File: src/rtl/spi_to_nitta_joiner_if.sv
// Bus between an SPI receiver and the NITTA word joiner.
//   spi_ready      : level, high while a completed subframe is held on from_spi
//   from_spi       : received subframe (SPI_DATA_WIDTH bits)
//   frame_end      : single-cycle strobe at the end of an SPI transaction
//   err_clr        : clears the sticky partial_error flag
//   to_nitta       : last completely assembled word (DATA_WIDTH bits)
//   joiner_ready   : one-cycle pulse, to_nitta holds a new word
//   partial_error  : sticky, a frame ended with an incomplete word
//   words_received : completed word count, modulo 256
// master: the SPI/host side driving the bus; slave: the joiner.
interface spi_to_nitta_joiner_if #(
    parameter int DATA_WIDTH     = 32,
    parameter int SPI_DATA_WIDTH = 8
);
    logic                      spi_ready;
    logic [SPI_DATA_WIDTH-1:0] from_spi;
    logic                      frame_end;
    logic                      err_clr;
    logic [DATA_WIDTH-1:0]     to_nitta;
    logic                      joiner_ready;
    logic                      partial_error;
    logic [7:0]                words_received;

    modport master (
        output spi_ready, from_spi, frame_end, err_clr,
        input  to_nitta, joiner_ready, partial_error, words_received
    );

    modport slave (
        input  spi_ready, from_spi, frame_end, err_clr,
        output to_nitta, joiner_ready, partial_error, words_received
    );
endinterface

File: src/rtl/spi_to_nitta_joiner.sv
// Assembles SPI subframes (MSB first) into DATA_WIDTH-bit NITTA words.
//   clk : sole clock, rising edge
//   rst : synchronous, active-high reset
//   bus : spi_to_nitta_joiner_if.slave (SPI inputs, assembled word, status)
// One capture per high period of spi_ready (ARMED/HELD handshake). A frame_end
// with an incomplete word discards it and sets the sticky partial_error.
module spi_to_nitta_joiner #(
    parameter int DATA_WIDTH     = 32,
    parameter int SPI_DATA_WIDTH = 8
) (
    input  logic                     clk,
    input  logic                     rst,
    spi_to_nitta_joiner_if.slave     bus
);
    localparam int SUBFRAME_NUMBER = DATA_WIDTH / SPI_DATA_WIDTH;
    localparam int CNT_W           = $clog2(SUBFRAME_NUMBER);
    localparam logic [CNT_W-1:0] LAST_SUBFRAME = CNT_W'(SUBFRAME_NUMBER - 1);

    typedef enum logic {ARMED, HELD} state_t;

    state_t                  state_q, state_d;
    logic [CNT_W-1:0]        cnt_q, cnt_d;
    logic [DATA_WIDTH-1:0]   shift_q, shift_d;
    logic [DATA_WIDTH-1:0]   to_nitta_q, to_nitta_d;
    logic                    ready_q, ready_d;
    logic                    perr_q, perr_d;
    logic [7:0]              words_q, words_d;
    logic                    capture;

    always_comb begin
        state_d    = state_q;
        cnt_d      = cnt_q;
        shift_d    = shift_q;
        to_nitta_d = to_nitta_q;
        ready_d    = 1'b0;
        words_d    = words_q;
        perr_d     = perr_q & ~bus.err_clr;
        capture    = 1'b0;

        case (state_q)
            ARMED: if (bus.spi_ready) begin
                capture = 1'b1;
                state_d = HELD;
            end
            HELD: if (!bus.spi_ready) state_d = ARMED;
            default: state_d = ARMED;
        endcase

        if (capture) begin
            shift_d = {shift_q[DATA_WIDTH-SPI_DATA_WIDTH-1:0], bus.from_spi};
            if (cnt_q == LAST_SUBFRAME) begin
                to_nitta_d = shift_d;
                cnt_d      = '0;
                ready_d    = 1'b1;
                words_d    = words_q + 8'd1;
            end else begin
                cnt_d = cnt_q + CNT_W'(1);
            end
        end

        // Evaluated after the capture so a completing capture in the same
        // cycle delivers its word instead of flagging an error.
        if (bus.frame_end && (cnt_d != '0)) begin
            cnt_d   = '0;
            shift_d = '0;
            perr_d  = 1'b1;
        end
    end

    always_ff @(posedge clk) begin
        if (rst) begin
            // A subframe already on the bus at reset must not be captured.
            state_q    <= bus.spi_ready ? HELD : ARMED;
            cnt_q      <= '0;
            shift_q    <= '0;
            to_nitta_q <= '0;
            ready_q    <= 1'b0;
            perr_q     <= 1'b0;
            words_q    <= '0;
        end else begin
            state_q    <= state_d;
            cnt_q      <= cnt_d;
            shift_q    <= shift_d;
            to_nitta_q <= to_nitta_d;
            ready_q    <= ready_d;
            perr_q     <= perr_d;
            words_q    <= words_d;
        end
    end

    assign bus.to_nitta       = to_nitta_q;
    assign bus.joiner_ready   = ready_q;
    assign bus.partial_error  = perr_q;
    assign bus.words_received = words_q;
endmodule

File: src/flat_wrapper.sv
// flat-port wrapper written by rule: the top's interface ports become plain ports
module spi_to_nitta_joiner_flat 
#(
    parameter int DATA_WIDTH     = 32,
    parameter int SPI_DATA_WIDTH = 8
)
  (clk, rst, bus_spi_ready, bus_from_spi, bus_frame_end, bus_err_clr, bus_to_nitta, bus_joiner_ready, bus_partial_error, bus_words_received);
  spi_to_nitta_joiner_if #(.DATA_WIDTH(DATA_WIDTH), .SPI_DATA_WIDTH(SPI_DATA_WIDTH)) bus_i ();
  input  logic clk;
  input  logic rst;
  input wire logic [$bits(bus_i.spi_ready)-1:0] bus_spi_ready;
  input wire logic [$bits(bus_i.from_spi)-1:0] bus_from_spi;
  input wire logic [$bits(bus_i.frame_end)-1:0] bus_frame_end;
  input wire logic [$bits(bus_i.err_clr)-1:0] bus_err_clr;
  output wire logic [$bits(bus_i.to_nitta)-1:0] bus_to_nitta;
  output wire logic [$bits(bus_i.joiner_ready)-1:0] bus_joiner_ready;
  output wire logic [$bits(bus_i.partial_error)-1:0] bus_partial_error;
  output wire logic [$bits(bus_i.words_received)-1:0] bus_words_received;
  assign bus_i.spi_ready = bus_spi_ready;
  assign bus_i.from_spi = bus_from_spi;
  assign bus_i.frame_end = bus_frame_end;
  assign bus_i.err_clr = bus_err_clr;
  assign bus_to_nitta = bus_i.to_nitta;
  assign bus_joiner_ready = bus_i.joiner_ready;
  assign bus_partial_error = bus_i.partial_error;
  assign bus_words_received = bus_i.words_received;
  spi_to_nitta_joiner #(.DATA_WIDTH(DATA_WIDTH), .SPI_DATA_WIDTH(SPI_DATA_WIDTH)) u_core (.clk(clk), .rst(rst), .bus(bus_i));
endmodule
File: config.mk
export PLATFORM = asap7
export DESIGN_NAME = spi_to_nitta_joiner_flat
export DESIGN_NICKNAME = d
export VERILOG_FILES = /design/src/rtl/spi_to_nitta_joiner_if.sv /design/src/rtl/spi_to_nitta_joiner.sv /design/src/flat_wrapper.sv
export SDC_FILE = /design/constraint.sdc
export NUM_CORES = 1
export LEC_CHECK = 0
export BUFFER_PORTS_ARGS = -buffer_cell BUFx4_ASAP7_75t_R
export CAP_MARGIN = 25
export CORE_MARGIN = 0.75
export CORE_UTILIZATION = 60
export CORNER = TC
export DETAILED_ROUTE_END_ITERATION = 8
export PLACE_DENSITY_LB_ADDON = 0.15
export SLEW_MARGIN = 25
export SYNTH_ARGS = -nofsm -noshare
export SYNTH_HDL_FRONTEND = slang
export SYNTH_SLANG_ARGS = --single-unit
export TNS_END_PERCENT = 30
File: constraint.sdc
# times in ps, capacitances in fF
create_clock -name clk -period 450 [get_ports clk]
set_input_delay 22.5 -clock clk [delete_from_list [all_inputs] [get_ports clk]]
set_output_delay 22.5 -clock clk [all_outputs]
set_load 2 [all_outputs]
File: asap7_excerpts/config.mk
# From asap7/config.mk (excerpt)
# The design's config.mk overrides what is set with ?=.
export DONT_USE_CELLS          = *x1p*_ASAP7* *xp*_ASAP7*
export DONT_USE_CELLS          += SDF* ICG*
export IO_PLACER_H             ?= M4
export IO_PLACER_V             ?= M5
export MIN_ROUTING_LAYER       ?= M2
export MIN_CLK_ROUTING_LAYER   ?= M4
export MAX_ROUTING_LAYER       ?= M7
File: asap7_excerpts/tech.lef
# From asap7/lef/asap7_tech_1x_201209.lef (excerpt)
LAYER M2
  TYPE ROUTING ;
  DIRECTION HORIZONTAL ;
  WIDTH 0.018 ;
  PITCH 0.045 0.036 ;
END M2
LAYER M3
  TYPE ROUTING ;
  DIRECTION VERTICAL ;
  PITCH 0.036 ;
  WIDTH 0.018 ;
END M3
LAYER M4
  TYPE ROUTING ;
  DIRECTION HORIZONTAL ;
  PITCH 0.048 ;
  WIDTH 0.024 ;
END M4
LAYER M5
  TYPE ROUTING ;
  DIRECTION VERTICAL ;
  PITCH 0.048 ;
  WIDTH 0.024 ;
END M5
LAYER M6
  TYPE ROUTING ;
  DIRECTION HORIZONTAL ;
  PITCH 0.064 ;
  WIDTH 0.032 ;
END M6
LAYER M7
  TYPE ROUTING ;
  DIRECTION VERTICAL ;
  PITCH 0.064 ;
  WIDTH 0.032 ;
  TYPE ROUTING ;
  DIRECTION VERTICAL ;
END M7
# From asap7/lef/asap7sc7p5t_28_R_1x_220121a.lef (excerpt)
SITE asap7sc7p5t
  CLASS CORE ;
  SIZE 0.054 BY 0.270 ;
END asap7sc7p5t
File: asap7_excerpts/setRC.tcl
# From asap7/setRC.tcl (excerpt)
# Resistance in kohm and capacitance in fF, per um of wire. Final timing uses extracted values instead.
set_layer_rc -layer M2 -resistance 4.62311E-02 -capacitance 1.84542E-01
set_layer_rc -layer M3 -resistance 3.63251E-02 -capacitance 1.53955E-01
set_layer_rc -layer M4 -resistance 2.03083E-02 -capacitance 1.89434E-01
set_layer_rc -layer M5 -resistance 1.93005E-02 -capacitance 1.71593E-01
set_layer_rc -layer M6 -resistance 1.18619E-02 -capacitance 1.76146E-01
set_layer_rc -layer M7 -resistance 1.25311E-02 -capacitance 1.47030E-01
set_wire_rc -signal -resistance 3.23151E-02 -capacitance 1.73323E-01
set_wire_rc -clock -resistance 5.13971E-02 -capacitance 1.44549E-01
File: asap7_excerpts/cells.lib
/* An excerpt, not the whole library; the values are those that the flow read. Cells: for some kinds
   of gate, the type with the most total area after synthesis of run 1. It also covers part of the
   worst setup path after synthesis of run 1. Delay tables are given for some arcs of that path, cut
   to the rows and columns near its slews and loads. Further tables are examples, with their first
   few index points only. Units and nominal conditions, the same in each file, are given once. Other
   cells, attributes and tables are omitted. */
/* asap7/lib/NLDM/asap7sc7p5t_INVBUF_RVT_TT_nldm_220122.lib.gz */
library (asap7sc7p5t_INVBUF_RVT_TT_nldm_211120) {
  delay_model : table_lookup;
  capacitive_load_unit (1,ff);
  leakage_power_unit : "1pW";
  time_unit : "1ps";
  voltage_unit : "1V";
  input_threshold_pct_fall : 50;
  input_threshold_pct_rise : 50;
  nom_temperature : 25;
  nom_voltage : 0.7;
  output_threshold_pct_fall : 50;
  output_threshold_pct_rise : 50;
  slew_lower_threshold_pct_fall : 10;
  slew_lower_threshold_pct_rise : 10;
  slew_upper_threshold_pct_fall : 90;
  slew_upper_threshold_pct_rise : 90;
  operating_conditions (PVT_0P7V_25C) {
    process : 1;
    temperature : 25;
    voltage : 0.7;
  }
  cell (INVx1_ASAP7_75t_R) {
    area : 0.04374;
    leakage_power () {
      value : 51.1588;
    }
    pin (Y) {
      direction : output;
      function : "!A";
    }
    pin (A) {
      direction : input;
      capacitance : 0.619928;
      rise_capacitance : 0.619928;
      fall_capacitance : 0.619647;
    }
  }
}
/* asap7/lib/NLDM/asap7sc7p5t_OA_RVT_TT_nldm_211120.lib.gz */
library (asap7sc7p5t_OA_RVT_TT_nldm_211120) {
  lu_table_template (delay_template_7x7_x1) {
    variable_1 : input_net_transition;
    variable_2 : total_output_net_capacitance;
  }
  cell (OA211x2_ASAP7_75t_R) {
    area : 0.11664;
    leakage_power () {
      value : 158.446;
    }
    pin (Y) {
      direction : output;
      function : "(A1 * B * C) + (A2 * B * C)";
    }
    pin (A1) {
      direction : input;
      capacitance : 0.488092;
      rise_capacitance : 0.483123;
      fall_capacitance : 0.488092;
    }
    pin (A2) {
      direction : input;
      capacitance : 0.516908;
      rise_capacitance : 0.516651;
      fall_capacitance : 0.516908;
    }
    pin (B) {
      direction : input;
      capacitance : 0.393812;
      rise_capacitance : 0.393812;
      fall_capacitance : 0.387549;
    }
    pin (C) {
      direction : input;
      capacitance : 0.404454;
      rise_capacitance : 0.404454;
      fall_capacitance : 0.395856;
    }
  }
  cell (OA31x2_ASAP7_75t_R) {
    area : 0.2187;
    pin (Y) {
      direction : output;
      function : "(A1 * B1) + (A2 * B1) + (A3 * B1)";
      timing () {
        related_pin : "A3";
        timing_sense : positive_unate;
        timing_type : combinational;
        cell_rise (delay_template_7x7_x1) {
          index_1 ("20, 40");
          index_2 ("2.88, 5.76, 11.52");
          values ( \
            "33.2785, 39.8913, 51.8587", \
            "39.0822, 45.7021, 57.6546" \
          );
        }
      }
    }
    pin (A1) {
      direction : input;
      capacitance : 0.881756;
      rise_capacitance : 0.865563;
      fall_capacitance : 0.881756;
    }
    pin (A2) {
      direction : input;
      capacitance : 0.886317;
      rise_capacitance : 0.871746;
      fall_capacitance : 0.886317;
    }
    pin (A3) {
      direction : input;
      capacitance : 1.06364;
      rise_capacitance : 1.06364;
      fall_capacitance : 1.06217;
    }
    pin (B1) {
      direction : input;
      capacitance : 0.5018;
      rise_capacitance : 0.5018;
      fall_capacitance : 0.494049;
    }
  }
}
/* asap7/lib/NLDM/asap7sc7p5t_SEQ_RVT_TT_nldm_220123.lib */
library (asap7sc7p5t_SEQ_RVT_TT_nldm_220123) {
  lu_table_template (delay_template_7x7) {
    variable_1 : input_net_transition;
    variable_2 : total_output_net_capacitance;
  }
  power_lut_template (passive_power_template_7x1) {
    variable_1 : input_transition_time;
  }
  cell (DFFHQNx1_ASAP7_75t_R) {
    area : 0.2916;
    leakage_power () {
      value : 229.737;
    }
    pin (QN) {
      direction : output;
      function : "IQN";
      timing () {
        related_pin : "CLK";
        timing_sense : non_unate;
        timing_type : rising_edge;
        cell_fall (delay_template_7x7) {
          index_1 ("5, 10");
          index_2 ("2.88, 5.76");
          values ( \
            "58.9449, 71.3712", \
            "60.6831, 73.1098" \
          );
        }
      }
    }
    pin (CLK) {
      direction : input;
      capacitance : 0.474736;
      rise_capacitance : 0.474467;
      fall_capacitance : 0.474736;
      internal_power () {
        when : "(!D * !QN)";
        fall_power (passive_power_template_7x1) {
          index_1 ("5, 10");
          values ( \
            "0.573837, 0.570405" \
          );
        }
      }
    }
    pin (D) {
      direction : input;
      capacitance : 0.558822;
      rise_capacitance : 0.558822;
      fall_capacitance : 0.555706;
    }
    ff (IQN,IQNN) {
      clocked_on : "CLK";
      next_state : "!D";
    }
  }
}
/* asap7/lib/NLDM/asap7sc7p5t_SIMPLE_RVT_TT_nldm_211120.lib.gz */
library (asap7sc7p5t_SIMPLE_RVT_TT_nldm_211120) {
  lu_table_template (delay_template_7x7_x1) {
    variable_1 : input_net_transition;
    variable_2 : total_output_net_capacitance;
  }
  cell (AND3x1_ASAP7_75t_R) {
    area : 0.08748;
    pin (Y) {
      direction : output;
      function : "(A * B * C)";
      timing () {
        related_pin : "C";
        timing_sense : positive_unate;
        timing_type : combinational;
        cell_rise (delay_template_7x7_x1) {
          index_1 ("20, 40, 80");
          index_2 ("0.72, 1.44, 2.88");
          values ( \
            "26.0358, 29.7683, 36.2138", \
            "28.9377, 32.7618, 39.3041", \
            "33.3822, 37.2865, 43.9505" \
          );
        }
      }
    }
    pin (A) {
      direction : input;
      capacitance : 0.589755;
      rise_capacitance : 0.589102;
      fall_capacitance : 0.589755;
    }
    pin (B) {
      direction : input;
      capacitance : 0.553015;
      rise_capacitance : 0.553015;
      fall_capacitance : 0.541101;
    }
    pin (C) {
      direction : input;
      capacitance : 0.55229;
      rise_capacitance : 0.55229;
      fall_capacitance : 0.539277;
    }
  }
  cell (NAND2x1_ASAP7_75t_R) {
    area : 0.08748;
    leakage_power () {
      value : 91.2355;
    }
    pin (Y) {
      direction : output;
      function : "(!A) + (!B)";
    }
    pin (A) {
      direction : input;
      capacitance : 0.990183;
      rise_capacitance : 0.990183;
      fall_capacitance : 0.953971;
    }
    pin (B) {
      direction : input;
      capacitance : 0.990331;
      rise_capacitance : 0.988843;
      fall_capacitance : 0.990331;
    }
  }
  cell (NAND2x2_ASAP7_75t_R) {
    area : 0.1458;
    pin (Y) {
      direction : output;
      function : "(!A) + (!B)";
      timing () {
        related_pin : "A";
        timing_sense : negative_unate;
        timing_type : combinational;
        cell_rise (delay_template_7x7_x1) {
          index_1 ("20, 40, 80");
          index_2 ("2.88, 5.76, 11.52");
          values ( \
            "18.69, 24.5359, 36.0475", \
            "25.2834, 32.0861, 43.7188", \
            "34.6813, 43.8463, 58.3173" \
          );
        }
      }
    }
    pin (A) {
      direction : input;
      capacitance : 1.92205;
      rise_capacitance : 1.92205;
      fall_capacitance : 1.84754;
    }
    pin (B) {
      direction : input;
      capacitance : 2.03952;
      rise_capacitance : 2.03814;
      fall_capacitance : 2.03952;
    }
  }
}
# Word level (Yosys, flattened, before mapping)
# Cells that the tools add are included.
[classes]
add_sub_neg = 2
n_eq_ne = 1
mux = 6
bitwise_logic = 3
n_reduce_logical = 5
[ops]
columns = ["op", "n"]
rows = [
  ["$add 8x1->8 const B", 1],
  ["$mux 1", 4],
  ["$mux 2", 2],
  ["$reduce_or 2->1", 2],
  ["$add 2x1->2 const B", 1],
  ["$eq 2x2->1 const B", 1],
  ["$not 1->1", 2],
  ["$reduce_and 2->1", 1],
  ["$reduce_bool 2->1", 1],
  ["$and 1x1->1", 1],
  ["$logic_and 1x1->1", 1],
]
[totals]
reg_bits = 69
in_bits = 13
output_inout_bits = 42
elab_cells = 24

# Depth between registers and ports, before layout
# Gate-level depths: netlist of run 1.
[logic_depth]
depth_word = 6
depth_mapped = 6
mapped_depth_nobuf = 4

# Least setup slack after synthesis of run 1
# OpenSTA, ideal clock, no wires.
[synth_timing]
path_type = "register -> register"
start = "register u_core.state_q"
end = "register u_core.shift_q[15]"
setup_time_ps = 20.1
t_arrival_ps = 207.4
required_time_ps = 429.9
path_slack_ps = 222.5
path_stages_with_launch = 6
path_cell_list = "DFFHQNx1 > NAND2x2 > AND3x1 > OA31x2 > BUFx6f > OA211x2"
[synth_via]
elab_chain_cells = 5
[synth_rtl]
columns = ["item", "line", "text"]
rows = [
  ["start: declaration", "spi_to_nitta_joiner.sv:21", "state_t state_q, state_d;"],
  ["start signal: assignment", "spi_to_nitta_joiner.sv:73", "state_q <= bus.spi_ready ? HELD : ARMED;"],
  ["start signal: assignment", "spi_to_nitta_joiner.sv:81", "state_q <= state_d;"],
  ["$mux 1 (*)", "spi_to_nitta_joiner.sv:40", "case (state_q)"],
  ["$mux 2", "spi_to_nitta_joiner.sv:49", "if (capture) begin"],
  ["$reduce_bool 2->1", "spi_to_nitta_joiner.sv:63", "if (bus.frame_end && (cnt_d != '0)) begin"],
  ["$logic_and 1x1->1", "spi_to_nitta_joiner.sv:63", ""],
  ["$reduce_or 2->1 (no line)", "-", ""],
  ["end signal: assignment", "spi_to_nitta_joiner.sv:83", "shift_q <= shift_d;"],
  ["end: declaration", "spi_to_nitta_joiner.sv:23", "logic [DATA_WIDTH-1:0] shift_q, shift_d;"],
]
# Every way passes the cells marked *; elsewhere a longest branch is shown, timed or not.
# A chain may end at the register's enable or synchronous reset.

# Worst setup path in the final report of run 1
[layout_timing]
start = "register u_core.cnt_q[0]"
end = "register u_core.perr_q, in the netlist u_core.bus.partial_error"
[layout_via]
elab_chain_cells = 6
[layout_rtl]
columns = ["item", "line", "text"]
rows = [
  ["start: declaration", "spi_to_nitta_joiner.sv:22", "logic [CNT_W-1:0] cnt_q, cnt_d;"],
  ["start signal: assignment", "spi_to_nitta_joiner.sv:82", "cnt_q <= cnt_d;"],
  ["$add 2x1->2 or $eq 2x2->1 (tied branches)", "spi_to_nitta_joiner.sv:57, spi_to_nitta_joiner.sv:51", ""],
  ["$mux 2", "spi_to_nitta_joiner.sv:51", "if (cnt_q == LAST_SUBFRAME) begin"],
  ["$mux 2 (*)", "spi_to_nitta_joiner.sv:49", ""],
  ["$reduce_bool 2->1 (*)", "spi_to_nitta_joiner.sv:63", ""],
  ["$logic_and 1x1->1 (*)", "spi_to_nitta_joiner.sv:63", ""],
  ["$mux 1 (*)", "spi_to_nitta_joiner.sv:63", ""],
  ["end signal: assignment", "spi_to_nitta_joiner.sv:86", "perr_q <= perr_d;"],
  ["end: declaration", "spi_to_nitta_joiner.sv:26", "logic perr_q, perr_d;"],
]
# Marks and branches as above.

# Cells and area after synthesis of run 1, for the excerpt's cell types
[synth_cell_usage]
columns = ["lib_cell", "n", "total_area_um2"]
rows = [
  ["DFFHQNx1", 69, 20.120],
  ["OA211x2", 57, 6.648],
  ["NAND2x1", 48, 4.199],
  ["INVx1", 60, 2.624],
  ["AND3x1", 5, 0.437],
  ["OA31x2", 1, 0.219],
  ["NAND2x2", 1, 0.146],
  ["other types (19)", 56, 5.686],
  ["all cells", 297, 40.080],
]

# Worst setup path after synthesis of run 1, arc by arc
# OpenSTA, ideal clock, no wires.
[synth_path_start]
path_type = "register -> register"
launch_clk_at_ps = 0.0
[synth_arcs]
columns = ["lib_cell", "arc", "edges", "input_transition_ps", "fanout", "load_cap_fF", "arc_delay_ps", "out_arrival_ps"]
rows = [
  ["DFFHQNx1", "CLK -> QN", "rise -> fall", 0.0, 3, 3.36, 59.3, 59.3],
  ["NAND2x2", "A -> Y", "fall -> rise", 38.0, 9, 4.80, 29.1, 88.3],
  ["AND3x1", "C -> Y", "rise -> rise", 33.3, 2, 1.60, 32.5, 120.9],
  ["OA31x2", "A3 -> Y", "rise -> rise", 21.3, 8, 4.77, 38.0, 158.8],
  ["BUFx6f", "A -> Y", "rise -> rise", 27.6, 10, 4.19, 22.7, 181.6],
  ["OA211x2", "B -> Y", "rise -> rise", 11.0, 1, 0.56, 25.9, 207.4],
]
[synth_capture]
t_arrival_ps = 207.4
required_time_ps = 429.9
path_slack_ps = 222.5

==> results of run 1 <==
## stage by stage
stage	util (%)	power, mW	hold slack, ps	instance area [um2]
2_1_floorplan	-	0.217	11.9	40.1
3_3_place_gp	69.5	0.220	39.4	45.9
3_5_place_dp	69.5	0.220	39.6	45.9
4_1_cts	72.3	0.296	4.16	47.7
5_1_grt	72.3	0.304	0.688	47.7
6_report	72.3	0.295	6.40	47.7
## worst max-delay path, stage by stage (launching register included)
cell and delay [ps]:
DFFHQNx1_ASAP7_75t_R 85, NOR2x2_ASAP7_75t_R 20, AND3x4_ASAP7_75t_R 47, BUFx3_ASAP7_75t_R 56, OR3x1_ASAP7_75t_R 46, AOI21x1_ASAP7_75t_R 12
BUFx2_ASAP7_75t_R 18
## sequential cells by signal (all words and copies together) (netlist names)
name	flops
u_core.bus.to_nitta	32
u_core.shift_q	24
u_core.bus.words_received	8
u_core.cnt_q	2
u_core.bus.joiner_ready	1
u_core.bus.partial_error	1
u_core.state_q	1
## cell usage in the layout, fill, tap and decap left out, drive strengths merged
cell	instances
AND2	5
AND3	6
AND5	1
AO21	3
AOI21	1
AOI211	1
BUF	81
DFFHQN	69
INV	60
NAND2	49
NOR2	2
OA21	1
OA211	57
OA31	1
OAI21	2
OR2	9
OR3	2
OR4	4
OR5	1
XNOR2	3
XOR2	1
## layout make-up
cell class | instances | area (um2) | area share, %
inverters | 60 | 2.62 | 5.50
multi-input cells | 149 | 15.7 | 32.8
flip-flops and latches | 69 | 20.1 | 42.2
well taps | 60 | 1.75 | 3.67
clock buffers | 11 | 0.846 | 1.77
repair buffers | 70 | 6.72 | 14.1
## path summary, 6_finish.rpt
kind	startpoint	cells past startpoint	slack, ps	end
worst max register to register	u_core.cnt_q[0]$_SDFF_PP0_	6	151	u_core.bus.partial_error$_SDFF_PP0_
worst min register to register	u_core.bus.to_nitta[27]$_SDFFE_PP0P_	2	75	u_core.bus.to_nitta[27]$_SDFFE_PP0P_
worst max-delay path	u_core.cnt_q[0]$_SDFF_PP0_	6	151	u_core.bus.partial_error$_SDFF_PP0_
worst min-delay path	bus_spi_ready	3	6	u_core.state_q$_DFF_P_
## what timing repair did
action / 4_1_cts / 5_1_grt
hold buffers: 13 / 0
gates resized for setup: 0 / 0
hold endpoints to repair: 11 / 0
## layer usage
layer / up-vias / global-route usage (%) / share of wire (%)
M1: 1081 / - / -
M2: 1324 / 19.8 / 41
M3: 110 / 16.9 / 47
M4: 44 / 3.16 / 7.1
M5: 2 / 4.05 / 4.7
M6: 0 / 0 / 0
M7: - / 0 / 0
## power breakdown
group	switching, mW	internal [mW]	leakage, nW
clock network	0.0548	0.0263	0.819
logic	0.0106	0.0123	33.0
registers	0.00514	0.186	15.2
total	0.0705	0.225	49.0
## cells by family (layout without fill, tap and decap cells)
group | Yosys count | count (layout) | synth area share, %
simple gates | 79 | 79 | 18.1
buf+inv | 79 | 141 | 10.7
xor+xnor | 4 | 4 | 1.60
compound gates | 66 | 66 | 19.4
flops | 69 | 69 | 50.2
==> summary.log, run 1 <==
qor: run_status.outcome completed
qor: route.post_drt_wl_per_cell 1.47 um
qor: floorplanning.die-width 9.67 um
qor: clock_tree.cts_made_buffers 9
qor: yosys.netlist_area 40.1 um2
qor: grt.grt_pass1_vias 2490
qor: grt.grt-ovfl-total 0
qor: clock_tree.htreeDepth 3
qor: grt.combined_global_route_utilization_of_all_metal_layers 8.93%
qor: floorplanning.core_area 66.0 um2
qor: sta.setup_repair_after_global_routing_missed_its_margin no
qor: route.routed_via_count 2561
qor: sta.final.min_clock_period 299 ps
qor: min_path.min_path_type in2reg
qor: power.p_leak 49.0 nW
qor: yosys.yosysUniqueCellTypes 26
qor: floorplanning.die-area 93.6 um2
qor: route.m4RoutedLength 44 um
qor: setup_path.worstSetupStartpointType flop
qor: place.buffer_ports.inserted 54
qor: sta.setup_ws 151 ps
qor: sta.skew 4.29 ps
qor: floorplanning.floorplan.rows 30
qor: floorplanning.io-pin-count 55
qor: layout.nNetsFinal 372
qor: clock_tree.cts.reportedPaths.clkPinSlew 30 ps
qor: place.routabilityCongestion 0.525
qor: yosys.avgSynthCellArea 0.135 um2
qor: yosys.synthMostInstantiatedCell DFFHQNx1_ASAP7_75t_R
qor: route.detail_route.iter0.violations 66
qor: place.hpwlAfterDp 427 um
qor: clock_tree.cts-root-buf BUFx2_ASAP7_75t_R
qor: sta.timing.max_slew.rel_slack 60.8%
qor: grt.grt_pass1_wl 1.05 mm
qor: clock_tree.clk-insertion-delay-late 60 ps
qor: sta.timing_hold_violations_final 0
qor: route.totalWireLength 616 um
qor: place.post-place-cells 395
qor: layout.drive_above_1_share 44.8%
qor: power.power_density 6190 nW/um2
qor: setup_path.setup.worst_path.class reg2reg
qor: clock_tree.postCtsSetupBuffers 0
qor: sta.worstMarginPinSlew 126 ps
qor: sta.setup_viol 0
qor: route.drt-m2-wl 254 um
qor: yosys.synthesis.yosys.warnings 1
qor: route.routed_via_density 6.11
qor: yosys.netlist.top_cell.by_area DFFHQNx1_ASAP7_75t_R
qor: route.firstDrtPassIters 3
qor: power.irDropWorstVdd 1600 uV
qor: yosys.synthTopCellsByArea DFFHQNx1_ASAP7_75t_R (50%), OA211x2_ASAP7_75t_R (17%), NAND2x1_ASAP7_75t_R (10%)
qor: sta.final-max-slew-violation-count 0
qor: yosys.synth_top_flop_cell DFFHQNx1_ASAP7_75t_R
qor: yosys.seq_cells_post_synth 69
qor: yosys.synth_cells 297
qor: yosys.synth_common_cells DFFHQNx1_ASAP7_75t_R (69), INVx1_ASAP7_75t_R (60), OA211x2_ASAP7_75t_R (57), NAND2x1_ASAP7_75t_R (48), BUFx2_ASAP7_75t_R (11)
qor: sta.final_worst_path_period_share 66.4%
qor: grt.grt_max_degree 42
qor: run.max_cap_viol_count 0
qor: setup_path.worstPathRequired 499 ps
qor: route.route.m3.wl 287 um
qor: layout.area_growth_syn_to_layout 19.1%
qor: layout.final-instance-count-excl-fill 419
qor: yosys.synth.net_count 310
qor: clock_tree.cts_tree built
qor: place.pre_cts_ws 160 ps
qor: floorplanning.floorplan.initialDensity 60.7%
qor: floorplanning.vertical_die_dimension 9.67 um
qor: setup_path.worst-endpoint-arrival 348 ps
qor: yosys.synth_sequential_area_ratio 50.2%
qor: layout.antenna_cells 0
qor: clock_tree.cts_num_sinks 69
qor: route.route.antenna.remaining_nets 0
qor: setup_path.end_kind flop
qor: layout.number_of_filler_cells_placed_in_the_layout 340
qor: clock_tree.cts.path.max_buffers 2
qor: sta.final_layout_setup_total_negative_slack 0 ps
qor: yosys.synth.top_cell.area_share 50.2%
qor: sta.max_freq 3350 MHz
qor: route.route.detailed.drc 0
qor: setup_path.crit_fanout 37
qor: yosys.asyncSetResetFlopFracSynth 0%
No activity file was read; power rests on OpenSTA's default activity.
==> run 2, diff against run 1 <==
- CORE_UTILIZATION: 60 -> 50
- clock period: 450 -> 260 ps (I/O delays scaled with it)
==> summary.log, run 2 (synthesis gave the netlist of run 1 again) <==
qor: setup_path.crit_fanout 34 [-8.1%]
qor: power.p_leak 52.1 nW [+6.3%]
qor: route.drt-m2-wl 267 um [+5.1%]
qor: power.power.share.clock 39.9% [+12 points]
qor: route.m4RoutedLength 43 um [-2.3%]
qor: layout.antenna_cells 0 [unchanged]
qor: setup_path.r2r_slack 11 ps [-140 ps]
qor: setup_path.setup.worst_path.class reg2reg
qor: grt.grt-ovfl-total 0 [unchanged]
qor: setup_path.end_kind flop
qor: sta.skew 5.26 ps [+0.971 ps]
qor: sta.final_worst_path_period_share 95.6% [+29 points]
qor: grt.combined_global_route_utilization_of_all_metal_layers 7.34% [-1.6 points]
qor: sta.final-max-slew-violation-count 0 [unchanged]
qor: grt.grt_max_degree 41 [-2.4%]
qor: min_path.worst_min_path_start bus_from_spi[6]
qor: grt.grt_pass1_wl 1.05 mm [-0.19%]
qor: place.post-place-cells 402 [+1.8%]
qor: route.totalWireLength 635 um [+3.1%]
qor: floorplanning.core_area 77.0 um2 [+17%]
qor: setup_path.critical_path.max_stage_delay 82 ps [-3 ps]
qor: setup_path.worstSetupStartpointType flop
qor: setup_path.worst-endpoint-arrival 300 ps [-48 ps]
qor: layout.nNetsFinal 384 [+3.2%]
qor: layout.commonest_non_fill_non_tap_cell_in_the_layout DFFHQNx1_ASAP7_75t_R
qor: clock_tree.cts.repair.resized 0 [unchanged]
qor: route.firstDrtPassIters 4 [+1]
qor: power.net-switching-power 0.138 mW [+96%]
qor: power.swShare 22.2% [-1.7 points]
qor: run_status.outcome completed
qor: clock_tree.cts_tree built
qor: power.pwr-share-seq 53.1% [-12 points]
qor: floorplanning.vertical_die_dimension 10.5 um [+8.1%]
qor: floorplanning.die-area 109 um2 [+17%]
qor: layout.multi_input_area 15.7 um2 [unchanged]
qor: layout.storage_cell_area 20.1 um2 [unchanged]
qor: setup_path.worst_flop_to_flop_path_startpoint u_core.cnt_q[1]$_SDFF_PP0_
qor: clock_tree.postCtsSetupBuffers 0 [unchanged]
qor: clock_tree.cts_num_sinks 69 [unchanged]
qor: place.pre_cts_ws 19.2 ps [-141 ps]
qor: layout.area_growth_syn_to_layout 24.7%
qor: clock_tree.cts.reportedPaths.clkPinSlew 33 ps [+3 ps]
qor: layout.layout.cells.most_common_list DFFHQNx1_ASAP7_75t_R (69), INVx1_ASAP7_75t_R (60), OA211x2_ASAP7_75t_R (57)
qor: route.post_drt_wl_per_cell 1.44 um [-1.8%]
qor: power.power_frac_comb 7.0% [-0.8 points]
qor: layout.drive_above_1_share 47.3% [+2.5 points]
qor: layout.final-instance-count-excl-fill 440 [+5.0%]
qor: place.hpwlAfterDp 418 um [-2.1%]
qor: layout.number_of_filler_cells_placed_in_the_layout 421 [+24%]
qor: clock_tree.cts.path.max_buffers 2 [unchanged]
qor: route.routed_via_count 2640 [+3.1%]
qor: clock_tree.htreeDepth 3 [unchanged]
qor: place.placed_inst_area 46.4 um2 [+0.95%]
qor: clock_tree.clk-insertion-delay-late 63 ps [+3 ps]
qor: sta.timing_hold_violations_final 0 [unchanged]
qor: sta.fin_worst_hold_slack 4.23 ps [-2.17 ps]
qor: sta.worstMarginPinSlew 120 ps [-5.88 ps]
qor: sta.setup_viol 0 [unchanged]
qor: route.routed_via_density 6.00 [-1.8%]
qor: clock_tree.cts-root-buf BUFx2_ASAP7_75t_R
qor: sta.max_freq 4020 MHz [+20%]
qor: power.internal-power 0.484 mW [+120%]
qor: layout.postLayoutCellArea 50.0 um2 [+4.7%]
qor: place.buffer_ports.inserted 54 [unchanged]
qor: setup_path.worstPathRequired 311 ps [-188 ps]
qor: setup_path.worstPathCellList NOR2x2, AND3x4, BUFx6f, OR3x1, AOI21x1, BUFx2
qor: route.route.m3.wl 294 um [+2.4%]
qor: floorplanning.io-pin-count 55 [unchanged]
qor: place.routabilityCongestion 0.537 [+2.3%]
qor: sta.timing.max_slew.rel_slack 62.6% [+1.8 points]
qor: power.irDropWorstVdd 3750 uV [+130%]
qor: route.route.antenna.remaining_nets 0 [unchanged]
qor: grt.grt_pass1_vias 2504 [+0.56%]
qor: min_path.min_path_type in2reg
qor: sta.final.min_clock_period 249 ps [-50.1 ps]
qor: sta.setup_ws 11.4 ps [-140 ps]
qor: floorplanning.floorplan.initialDensity 52.1% [-8.6 points]
qor: route.uppermost_layer_routed M5
qor: floorplanning.floorplan.rows 32 [+6.7%]
qor: power.power_density 12500 nW/um2 [+100%]
qor: setup_path.timing.critical_path.from u_core.cnt_q[1]$_SDFF_PP0_
qor: sta.final_layout_setup_total_negative_slack 0 ps [unchanged]
qor: route.detail_route.iter0.violations 46 [-30%]
qor: run.max_cap_viol_count 0 [unchanged]
qor: floorplanning.die-width 10.5 um [+8.1%]
qor: clock_tree.cts_made_buffers 9 [unchanged]
qor: route.route.detailed.drc 0 [unchanged]
qor: sta.setup_repair_after_global_routing_missed_its_margin no
qor: setup_path.cp_slowest_cell DFFHQNx1_ASAP7_75t_R
qor: layout.flip_flop_count_of_the_largest_register_after_layout 32 [unchanged]
qor: clock_tree.holdBufCountCts 17 [+4]
-- run 2: cell count changes in the layout (fill, tap and decap cells not counted) --
| cell | previous run | this run |
|---|---|---|
| BUFx24_ASAP7_75t_R | 0 | 1 |
| BUFx6f_ASAP7_75t_R | 0 | 1 |
| BUFx3_ASAP7_75t_R | 3 | 5 |
| BUFx2_ASAP7_75t_R | 23 | 32 |
| BUFx4f_ASAP7_75t_R | 1 | 2 |
| BUFx10_ASAP7_75t_R | 0 | 3 |
-- run 2: critical path, delay by kind of cell, from the launching register on --
kind            cells  cell delay, ps
buf+inv             2              46
simple gates        3              95
flops               1              82
compound gates      1              12
-- run 2: final cells by class --
cell class,count,share of cell area [%]
multi-input cells,149,31.3
inverters,60,5.25
flip-flops and latches,69,40.3
clock buffers,16,4.03
repair buffers,82,15.4
well taps,64,3.73
-- run 2: layer usage --
metal,up-vias,global-route usage (%)
M1,1110,-
M2,1369,16.7
M3,118,13.3
M4,43,2.54
M5,0,3.68
M6,0,0
M7,-,0
-- run 2: worst paths after layout --
check                           cells after the start                              endpoint
worst min-delay path                                3        u_core.shift_q[6]$_SDFFE_PP0P_
worst max register to register                      6   u_core.bus.partial_error$_SDFF_PP0_
worst max-delay path                                6   u_core.bus.partial_error$_SDFF_PP0_
worst min register to register                      2  u_core.bus.to_nitta[20]$_SDFFE_PP0P_
-- run 2: metrics by stage --
stage	total power, mW	utilization (%)
after CTS	0.622	64.5
after floorplan	0.375	-
after detailed placement	0.383	60.2
after global routing	0.637	64.9
after global placement	0.382	60.2
final	0.622	64.9
-- run 2: power groups by stage --
stage                     clock (mW)  sequential, mW  combinational [mW]
final                          0.248           0.330              0.0435
after global routing           0.260           0.331              0.0463
after global placement             0           0.345              0.0376
after detailed placement           0           0.345              0.0379
after floorplan                    0           0.343              0.0316
after CTS                      0.249           0.331              0.0423
